### src/rtl/cdb_arbiter.sv
// rtl/cdb_arbiter.sv - CDB completion arbiter; `CDB_ARB_RR_EN selects round-robin priority (fixed priority otherwise)

package cdb_arbiter_pkg;

  // Result record exchanged between functional units and the CDB
  typedef struct packed {
    logic        valid;
    logic [31:0] value;
    logic        value_valid;
    logic [5:0]  dest_prf;
    logic [4:0]  rob_entry;
    logic [31:0] branch_address;
  } func_output_t;

endpackage

module cdb_arbiter
  import cdb_arbiter_pkg::*;
#(
  parameter int NUM_FU    = 4,
  parameter int CDB_WIDTH = 2
) (
  input  logic                          clock,
  input  logic                          reset,
  input  logic                          flush,
  input  func_output_t [NUM_FU-1:0]     fu_out,
  output logic         [NUM_FU-1:0]     fu_sel,
  output func_output_t [CDB_WIDTH-1:0]  cdb_out
);

  localparam int PW = (NUM_FU > 1) ? $clog2(NUM_FU) : 1;

  func_output_t [CDB_WIDTH-1:0] cdb_d;
  func_output_t [CDB_WIDTH-1:0] cdb_q;
  logic [PW-1:0]                base_ptr;
  logic                         grant_en;

`ifdef CDB_ARB_RR_EN
  logic [PW-1:0] rr_q;
  logic [PW-1:0] rr_d;
`endif

  // Reset and flush both suppress every grant combinationally
  assign grant_en = reset & ~flush;

`ifdef CDB_ARB_RR_EN
  assign base_ptr = rr_q;
`else
  assign base_ptr = '0;
`endif

  // Walk the FUs from the highest-priority index, granting the first CDB_WIDTH requesters and packing them into slots in that order
  always_comb begin
    int            cnt;
    int            idx;
    logic [PW-1:0] idx_w;
    fu_sel = '0;
    cdb_d  = '0;
    cnt    = 0;
    idx    = 0;
    idx_w  = '0;
`ifdef CDB_ARB_RR_EN
    rr_d   = rr_q;
`endif
    for (int p = 0; p < NUM_FU; p++) begin
      idx = int'(base_ptr) + p;
      if (idx >= NUM_FU) idx = idx - NUM_FU;
      idx_w = idx[PW-1:0];
      if (grant_en && fu_out[idx_w].valid && (cnt < CDB_WIDTH)) begin
        fu_sel[idx_w] = 1'b1;
        for (int k = 0; k < CDB_WIDTH; k++) begin
          if (cnt == k) cdb_d[k] = fu_out[idx_w];
        end
        cnt = cnt + 1;
`ifdef CDB_ARB_RR_EN
        // The last grant seen in the walk fills the last slot; priority resumes just past it
        rr_d = (idx == NUM_FU - 1) ? '0 : idx_w + 1'b1;
`endif
      end
    end
  end

  // Register the broadcast; an idle or flushed cycle registers all-zero slots
  always_ff @(posedge clock or negedge reset) begin
    if (!reset) cdb_q <= '0;
    else        cdb_q <= cdb_d;
  end

`ifdef CDB_ARB_RR_EN
  // Rotating priority pointer, held when nothing is granted
  always_ff @(posedge clock or negedge reset) begin
    if (!reset) rr_q <= '0;
    else        rr_q <= rr_d;
  end
`endif

  assign cdb_out = cdb_q;

endmodule
### config.mk
export PLATFORM = asap7
export DESIGN_NAME = cdb_arbiter
export DESIGN_NICKNAME = d
export VERILOG_FILES = /design/src/rtl/cdb_arbiter.sv
export SDC_FILE = /design/constraint.sdc
export NUM_CORES = 1
export LEC_CHECK = 0
export BUFFER_PORTS_ARGS = -buffer_cell BUFx2_ASAP7_75t_R
export CORE_AREA = 1.2 1.2 16.8 17
export CORNER = BC
export DETAILED_ROUTE_END_ITERATION = 7
export DIE_AREA = 0 0 18 18.2
export PLACE_DENSITY = 0.95
export RECOVER_POWER = 100
export SYNTH_ARGS = -nofsm -noshare
export SYNTH_HDL_FRONTEND = slang
export SYNTH_SLANG_ARGS = --single-unit
### constraint.sdc
# times in ps, capacitances in fF
create_clock -name clock -period 360 [get_ports clock]
set_input_delay 36 -clock clock [delete_from_list [all_inputs] [get_ports clock]]
set_output_delay 36 -clock clock [all_outputs]
set_load 2 [all_outputs]
* Word-level counts from Yosys, hierarchy flattened
Cells that the tools add are included.
** Cells by class
- Add/subtract/negate cells :: 2
- $lt $le $gt $ge :: 3
- Equality and inequality tests :: 3
- Multiplexer cells :: 17
- Bitwise operators :: 2
- Reduce and logical (&&, ||, !) cells :: 10
** Operator list (count)
- 77-bit two-way mux :: 7
- 154-bit two-way mux :: 3
- 32-bit by 2-bit == test with 1-bit output (second input constant) :: 3
- 32-bit logical NOT :: 3
- 32-bit by 3-bit < comparator with 1-bit output (second input constant) :: 3
- 32-bit by 2-bit adder with 32-bit output (second input constant) :: 2
- 32-bit two-way mux :: 2
- 1-bit logical AND :: 7
- 4-bit two-way mux :: 1
- 3-bit two-way mux :: 1
- 1-bit two-way mux :: 2
- 2-bit two-way mux :: 1
- 1-bit bitwise AND :: 1
- 1-bit inverter :: 1
** Storage, ports and cells
- Bits in registers :: 154
- Bits of input ports :: 311
- Word-level logic and storage cells :: 49

* Longest topological paths before layout
Gate-level depths: netlist (run 1).
- Depth in word-level cells :: 13
- Gate-level depth with buffers :: 7
- Gate-level depth less buffers :: 4

* Worst setup path after synthesis (run 1)
Ideal clock, no wire load.
- Path type :: input-to-reg
- Start point :: in fu_out[153] (netlist name)
- End point :: reg cdb_q, in the netlist cdb_out[124]
- Arrival time :: 165.6 ps
- Required time :: 345.2 ps
- Slack :: 179.7 ps
- Stages on the path :: 7
- Buffers on the path :: 3
- Cells stage by stage :: BUFx4f XOR2x1 OR2x2 AND4x2 BUFx6f BUFx4f AO222x2
** RTL lines
- start, declared :: line 26 : input func_output_t [NUM_FU-1:0] fu_out,
- end signal, assigned :: line 85 : if (!reset) cdb_q <= '0;
- end signal, assigned :: line 86 : else cdb_q <= cdb_d;
- end, declared :: line 34 : func_output_t [CDB_WIDTH-1:0] cdb_q;

==> flow_summary.json, run 1 <==
{
  "synth_largest_area_cell": "DFFASRHQNx1",
  "power_frac_clock": 0.418,
  "vias_per_cell": 7.55,
  "combinationalPowerShare": 0.282,
  "cp.required_ps": 405,
  "maxCapViolCount": 0,
  "synthCells": 872,
  "wl_m2_mm": 1.25,
  "dpl.hpwl_mm": 3.33,
  "synthArstFlopShare": 1.00,
  "first_pass_iters": 4,
  "synth_top_area_share": 0.463,
  "grt_max_degree": 84,
  "cp.arrival_ps": 354,
  "critPathMaxFanout": 40,
  "core_region_area_um2": 239,
  "gr-total-overflow": 0,
  "synth-compound-area-share": 0.308,
  "fin_area_um2": 193,
  "hold_class": "input port to flop",
  "wl_mm": 5.37,
  "row_count": 57,
  "ys_warn_count": 1,
  "die_area_um2": 328,
  "synth_cell_types": 24,
  "ys_seq_elements": 154,
  "wl_m3_mm": 2.63,
  "synth_common_cells": "INVx1 (158), DFFASRHQNx1 (154), AND3x1 (79), AND2x2 (77)",
  "setup_viol": 0,
  "min_from": "fu_out[268]",
  "grt_pass1_vias": 13500,
  "cts_max_path_buffers": 2,
  "cts_tree": "done",
  "largest_register_ff_count": 154,
  "vdd_drop_max_mv": 3.63,
  "io_buffers": 468,
  "die_w_um": 18,
  "die_y_um": 18.2,
  "grt_pass1_wl_mm": 7.69,
  "area_delta_synth_final_pct": 53.2,
  "drt.antenna.violating_nets": 0,
  "syn_area_um2": 126,
  "grt_use_total": 0.190,
  "net-switching-power_uw": 515,
  "post-route-min-period_ps": 309,
  "via_count": 14100,
  "wl_m4_mm": 1.11,
  "power.total_uw": 1520,
  "antennaDiodeCount": 0,
  "synthXorXnorAreaFrac": 0.00139,
  "worstSetupPathType": "input port to flop",
  "synth-adder-area-share": 0,
  "seq_power_share": 0.300,
  "h-tree-depth": 4,
  "maxSlewHeadroom": 0.0288,
  "synth_area_leaders": "DFFASRHQNx1 (46%), AO222x2 (11%), OA22x2 (8.8%)",
  "slew_viol_final": 0,
  "clock-root-buffer": "BUFx4",
  "internal-power_uw": 1010,
  "dr.first_iter.drc_count": 431,
  "synth_comb_area_leader": "compound AO/OA/AOI/OAI gates",
  "switching_share": 0.338,
  "synth-seq-area-share": 0.463,
  "fmax_mhz": 3240,
  "num-nets-final": 2056,
  "post-cts-setup-buffers": 0,
  "cp-end-kind": "flop",
  "nFillCells": 843,
  "startpoint": "reset",
  "place.gp.congestion": 0.612,
  "rsz0062_at_grt": "false",
  "io_pins": 469,
  "outcome": "finished clean",
  "ctsResizeCount": 0,
  "critPathLaunchType": "input port",
  "hold_violations": 0,
  "cts_sinks": 154,
  "drt-wirelength-per-cell_um": 2.87,
  "power.leakage_uw": 0.109,
  "tightest_slew_ps": 311,
  "clkSlewWorstSetupHoldPaths_ps": 13,
  "yosysMostFrequentCell": "INVx1",
  "syn_area_per_cell_um2": 0.145,
  "powerDensity_nw_per_um2": 7890,
  "ys.flop_type": "DFFASRHQNx1",
  "start_util": 0.527,
  "fin_crit_sh": 0.858,
  "dpl_cell_area_um2": 166,
  "drc": 0,
  "fin_tns_setup_ps": 0,
  "synth-simple-area-share": 0.121,
  "drive_gt1_frac": 0.641,
  "cts_buffers": 17
}
-- worst paths after layout --
check / cells past startpoint / end / slack [ps]
min in group asynchronous: 3 / cdb_out[91]$_DFF_PN0_ / 21
min: 3 / cdb_out[37]$_DFF_PN0_ / 1
max in group asynchronous: 4 / cdb_out[99]$_DFF_PN0_ / 144
max: 7 / cdb_out[146]$_DFF_PN0_ / 51
-- per-stage QoR --
stage | setup WS, ps | instances | hold WS (ps) | util
3_5_place_dp | 86.3 | 1548 | 43.8 | 0.695
6_report | 51.0 | 1872 | 1.30 | 0.807
3_3_place_gp | 88.1 | 1548 | 43.9 | 0.695
2_1_floorplan | 180 | 1025 | 19.1 | -
5_1_grt | 48.5 | 1872 | 0.0942 | 0.807
4_1_cts | 103 | 1858 | 0.0158 | 0.805
-- final cells by class --
type                            instances  area (um2)  share of cell area
Timing Repair Buffer                  783        57.5               0.298
Inverter                              158        6.93              0.0359
Clock buffer                           20        4.01              0.0208
Tie cell                              154        6.74              0.0349
Multi-Input combinational cell        477        54.4               0.282
Tap cell                              114        3.32              0.0172
Clock inverter                         12        1.84             0.00951
Sequential cell                       154        58.4               0.302
-- routing by layer --
layer / vias up / part of all wire / track usage
M6: 0 / 0 / 0
M3: 2080 / 0.49 / 0.405
M1: 4679 / - / -
M2: 7022 / 0.23 / 0.358
M4: 354 / 0.21 / 0.0951
M7: - / 0 / 0
M5: 2 / 0.071 / 0.0730
-- timing repair --
item	CTS	global route
hold buffers	278	14
setup endpoints to repair	0	0
hold endpoints to repair	168	14
-- cells in the final DEF, fill, tap and decap left out, drive strengths merged, types with 76 or more instances in the layout --
cell type,synthesis,final
BUF,82,803
INV,158,167
DFFASRHQN,154,154
TIEHI,1,154
AND3,79,79
AND2,78,78
AO222,76,76
OA21,76,76
AO21,76,76
OA22,76,76
-- worst max-delay path, cell delays in order --
cell and delay, ps:
BUFx2 11, BUFx2 24, AND2x4 34, AND4x1 87
BUFx2 70, AO222x2 36, BUFx2 15
-- power groups by stage --
| stage | clock, uW | combinational [uW] | sequential, uW |
|---|---|---|---|
| floorplan | 0 | 183 | 464 |
| global placement | 0 | 339 | 465 |
| detailed placement | 0 | 343 | 466 |
| CTS | 626 | 410 | 456 |
| global route | 649 | 442 | 458 |
| finish | 637 | 430 | 457 |
-- logic make-up after synthesis --
kind of cell / Yosys count
xor gates and xnor gates: 1
buffers and inverters: 240
and+or+nand+nor: 172
DFF: 154
AOI/OAI and AO/OA: 304
other: 1
Note: power is estimated with default switching activity, not from simulation.
==> run 2: changes to the inputs <==
- CTS_CLUSTER_SIZE: not set -> 8
- GPL_TIMING_DRIVEN: not set -> 0
==> run 2 against run 1 <==
The flow now finishes with violations (hold timing). Hold slack lost 7.7 ps. Die area is the same. Power decreased by 3.1%. Critical path depth grew 1. Setup slack got worse by 28 ps. Global-route usage increased by 0.34 points. First-iteration DRC count rose by 2.3%. Via count grew 5.0%. Critical path type is now input port to output pin. Critical endpoint is now fu_sel[3]. Largest power group unchanged.
==> flow_summary.json, run 2 (synthesized netlist as in run 1, its figures left out) <==
{
  "slew_viol_final": 0,
  "grt_use_total": 0.193,
  "dr.first_iter.drc_count": 441,
  "cts_tree": "done",
  "drt.antenna.violating_nets": 0,
  "largest_register_ff_count": 154,
  "clkSlewWorstSetupHoldPaths_ps": 16,
  "io_pins": 469,
  "cp.arrival_ps": 301,
  "cp.required_ps": 324,
  "dpl.hpwl_mm": 3.45,
  "fin_tns_setup_ps": 0,
  "num-nets-final": 2109,
  "setup_viol": 0,
  "first_pass_iters": 4,
  "drc": 0,
  "maxSlewHeadroom": 0.371,
  "cts_sinks": 154,
  "io_buffers": 466,
  "post-route-min-period_ps": 337,
  "cts_buffers": 17,
  "multi_input_area_um2": 54.2,
  "tightest_slew_ps": 201,
  "vdd_drop_max_mv": 3.78,
  "gr-total-overflow": 0,
  "nFillCells": 781,
  "powerDensity_nw_per_um2": 7540,
  "cp-end-kind": "output pin",
  "core_region_area_um2": 239,
  "worstSetupPathType": "input port to output pin",
  "violations": "hold timing",
  "grt_pass1_wl_mm": 7.78,
  "dpl_cell_area_um2": 171,
  "die_w_um": 18,
  "grt_max_degree": 60,
  "fin_area_um2": 196,
  "antennaDiodeCount": 0,
  "place.gp.congestion": 0.615,
  "outcome": "complete, but fails checks",
  "rsz0062_at_grt": "false",
  "die_y_um": 18.2,
  "maxCapViolCount": 0,
  "hold_class": "input port to async pin",
  "wl_mm": 5.60,
  "grt_pass1_vias": 13500,
  "drive_gt1_frac": 0.649,
  "cts_max_path_buffers": 2,
  "drt-wirelength-per-cell_um": 2.91,
  "critPathLaunchType": "input port",
  "critPathMaxFanout": 59,
  "post-cts-setup-buffers": 0,
  "hold_ws_ps": -6.37,
  "die_area_um2": 328,
  "power.total_uw": 1480,
  "row_count": 57,
  "area_delta_synth_final_pct": 55.4,
  "via_count": 14800,
  "layout_common_cells": "BUFx2 (828), INVx1 (158), DFFASRHQNx1 (154), TIEHIx1 (154), AND3x1 (79)",
  "vias_per_cell": 7.71,
  "fmax_mhz": 2970,
  "seq_area_um2": 58.4,
  "power.leakage_uw": 0.111,
  "clock-root-buffer": "BUFx4",
  "h-tree-depth": 4,
  "start_util": 0.527,
  "hold_violations": 4,
  "final_common_cell": "BUFx2",
  "fin_crit_sh": 0.937
}
## run 2: cell types whose count changed in the layout (fill, tap and decap cells not counted), moves of 2 or more
cell	previous run	this run
INVx3	0	4
INVx4	5	3
CKINVDCx5p33	2	0
BUFx4f	0	2
BUFx12	2	0
BUFx6f	4	1
BUFx2	772	828
## run 2: layer usage
layer	wire, um	global-route usage	part of all wire	vias up
M5	408	0.0778	0.073	4
M7	0	0	0	-
M1	-	-	-	4785
M6	1	0	0.00018	0
M2	1370	0.374	0.24	7379
M4	1120	0.0990	0.20	381
M3	2700	0.400	0.48	2293
## run 2: where the power goes
group	leakage, uW	total, uW	internal [uW]	switching [uW]
Combinational	0.0911	438	231	207
Sequential	0.0160	457	445	12.4
Clock	0.00417	582	295	288
Total	0.111	1480	971	507
## run 2: what timing repair did
| item | in CTS | in global routing |
|---|---|---|
| resized for setup | 0 | 0 |
| endpoints found under the hold margin | 184 | 11 |
| hold buffers | 275 | 11 |
## run 2: worst paths after layout
path | from | endpoint | slack (ps) | cells past startpoint
max in group asynchronous | reset | cdb_out[91]$_DFF_PN0_ | 210 | 3
min | reset | cdb_out[55]$_DFF_PN0_ | -6 | 2
max | reset | fu_sel[3] | 23 | 8
min in group clock | fu_out[233] | cdb_out[2]$_DFF_PN0_ | 2 | 3
## run 2: layout make-up
class / count / share of cell area
Clock buffer: 20 / 0.0183
Clock inverter: 12 / 0.00670
Inverter: 158 / 0.0353
Sequential cell: 154 / 0.298
Tap cell: 114 / 0.0170
Multi-Input combinational cell: 477 / 0.277
Tie cell: 154 / 0.0344
Timing Repair Buffer: 754 / 0.282
Buffer: 82 / 0.0318
## run 2: critical path, stage by stage
cell and delay (ps):
BUFx2 10, BUFx3 41, BUFx16f 36, AND4x1 52, BUFx2 33, OR3x1 19
NOR2x1 9, BUFx2 18
## run 2: through the flow
stage	setup WS, ps	utilization	cells
after floorplan	180	-	1025
after global placement	-104	0.710	1605
after detailed placement	43.5	0.713	1607
after CTS	33.1	0.817	1914
after global routing	10.5	0.818	1925
final	22.8	0.818	1925
==> run 3: changes to the inputs <==
- ABC_AREA: not set -> 1
- CAP_MARGIN: not set -> 10
- CORE_AREA: 1.2 1.2 16.8 17 -> 1.2 1.2 17.7 17.9
- DIE_AREA: 0 0 18 18.2 -> 0 0 18.9 19.1
==> run 3 against run 2 <==
Synthesized cell count increased by 34%. Critical path type unchanged. Combinational power grew 24%. Setup slack worse by 2.8 ps. Die area is 10% higher. The flow now finishes without violations. Critical endpoint unchanged. Final cell count rose by 25%. Design area increased by 16%. Largest cell class unchanged. Critical path depth up 2.
==> flow_summary.json, run 3 <==
{
  "critPathLaunchType": "input port",
  "syn_area_per_cell_um2": 0.123,
  "maxSlewHeadroom": 0.282,
  "cp.required_ps": 324,
  "drt.antenna.violating_nets": 0,
  "synth_top_area_share": 0.406,
  "cp-end-kind": "output pin",
  "maxCapViolCount": 0,
  "largest_register_ff_count": 154,
  "row_count": 61,
  "io_pins": 469,
  "power.leakage_uw": 0.128,
  "synthCells": 1169,
  "clock-root-buffer": "BUFx4",
  "yosysMostFrequentCell": "INVx1",
  "die_area_um2": 361,
  "die_y_um": 19.1,
  "powerDensity_nw_per_um2": 7240,
  "antennaDiodeCount": 0,
  "drt-wirelength-per-cell_um": 2.66,
  "start_util": 0.532,
  "utilization": 0.842,
  "setup_viol": 0,
  "critPathMaxFanout": 31,
  "wl_mm": 6.38,
  "hold_class": "input port to flop",
  "synthXorXnorAreaFrac": 0,
  "nFillCells": 816,
  "place.gp.congestion": 0.612,
  "synth_cell_types": 18,
  "ys_warn_count": 1,
  "dr.first_iter.drc_count": 330,
  "vias_per_cell": 6.98,
  "syn_area_um2": 144,
  "grt_pass1_wl_mm": 8.47,
  "synth-compound-area-share": 0.195,
  "worst_slack_ps": 20.0,
  "num-nets-final": 2579,
  "area_delta_synth_final_pct": 58.2,
  "hold_depth": 4,
  "synth_largest_area_cell": "DFFASRHQNx1",
  "first_pass_iters": 4,
  "drc": 0,
  "fin_crit_sh": 0.945,
  "via_count": 16800,
  "ys.flop_type": "DFFASRHQNx1",
  "synthArstFlopShare": 1.00,
  "cts_max_path_buffers": 2,
  "synth-adder-area-share": 0,
  "layout_common_cells": "BUFx2 (995), INVx1 (238), NAND2x1 (155)",
  "die_w_um": 18.9,
  "cp.arrival_ps": 304,
  "pre_cts_slack_ps": 32.1,
  "slew_viol_final": 0,
  "cts_sinks": 154,
  "rsz0062_at_grt": "false",
  "worstSetupPathType": "input port to output pin",
  "ys_seq_elements": 154,
  "drive_gt1_frac": 0.521,
  "dpl.hpwl_mm": 3.60,
  "final_common_cell": "BUFx2",
  "startpoint": "reset",
  "core_region_area_um2": 270,
  "gr-total-overflow": 0,
  "fmax_mhz": 2940,
  "min_to": "cdb_out[45]$_DFF_PN0_",
  "synth_comb_area_leader": "simple AND/OR/NAND/NOR gates",
  "min_from": "fu_out[45]",
  "grt_max_degree": 60,
  "h-tree-depth": 4,
  "cts_tree": "done",
  "synth-seq-area-share": 0.406,
  "synth_area_leaders": "DFFASRHQNx1 (41%), NAND2x1 (9.4%), AND2x2 (9.3%)",
  "grt_use_total": 0.187,
  "outcome": "finished clean",
  "synth-simple-area-share": 0.288,
  "cts_buffers": 17,
  "grt_pass1_vias": 15300,
  "post-route-min-period_ps": 340,
  "vdd_drop_max_mv": 3.80,
  "tightest_slew_ps": 230,
  "clkSlewWorstSetupHoldPaths_ps": 14,
  "io_buffers": 468,
  "synth_common_cells": "INVx1 (238), NAND2x1 (155), DFFASRHQNx1 (154), AND2x2 (153)",
  "hold_violations": 0
}
[run 3: worst max-delay path by stage]
stage | to | cells past startpoint
2_1_floorplan | fu_sel[3] | 7
3_3_place_gp | fu_sel[3] | 7
5_1_grt | fu_sel[3] | 10
3_5_place_dp | fu_sel[3] | 10
6_report | fu_sel[3] | 10
4_1_cts | fu_sel[3] | 12
[run 3: power breakdown]
| group | total (uW) | internal (uW) | leakage (uW) | switching (uW) |
|---|---|---|---|---|
| logic | 545 | 266 | 0.107 | 279 |
| clock network | 616 | 309 | 0.00447 | 307 |
| registers | 489 | 473 | 0.0163 | 16.4 |
| total | 1650 | 1050 | 0.128 | 602 |
[run 3: area by class of cell]
cell class              count  area (um2)  share of cell area
flip-flops and latches    154        58.4               0.256
multi-input cells         702        69.6               0.305
plain buffers              73        5.39              0.0237
clock buffers              20        3.69              0.0162
repair buffers            927        67.8               0.298
clock inverters            12        2.11             0.00928
well taps                 122        3.56              0.0156
tie cells                 154        6.74              0.0296
inverters                 239        10.5              0.0460
[run 3: repair_timing]
| item | in CTS | in global routing |
|---|---|---|
| hold endpoints to repair | 192 | 64 |
| hold buffers | 390 | 66 |
| gates resized for setup | 0 | 1 |
| setup buffers | 0 | 0 |
| endpoints found under the setup margin | 0 | 1 |
[run 3: stage by stage]
step                setup TNS [ps]  hold WS (ps)  cells  instance area [um2]  total power, uW
finish                           0         0.139   2403                  228             1650
global route                     0         0.157   2403                  228             1680
CTS                              0         -11.9   2336                  223             1590
detailed placement               0          51.0   1914                  189              896
global placement            -18951          50.9   1912                  188              890
floorplan                        0          19.1   1322                  151              706
[run 3: kinds of logic after synthesis]
logic type	count (synthesis)
AND/OR/NAND/NOR	471
buffers and inverters	312
AO/OA/AOI/OAI	231
flip-flops	154
other	1
[run 3: worst max-delay path, cell delays in order]
cell	delay [ps]
BUFx2	11
BUFx2	13
BUFx3	30
BUFx16f	33
NAND3x1	33
NOR2x1	32
BUFx2	34
NOR2x1	16
AND3x1	20
BUFx2	17
[run 3: metal layers]
metal,up-vias,global-route usage,wire length (um)
M1,5641,-,-
M2,8382,0.344,1530
M3,2293,0.405,3200
M4,430,0.0912,1160
M5,8,0.0733,473
M6,8,0,2
M7,-,0,12
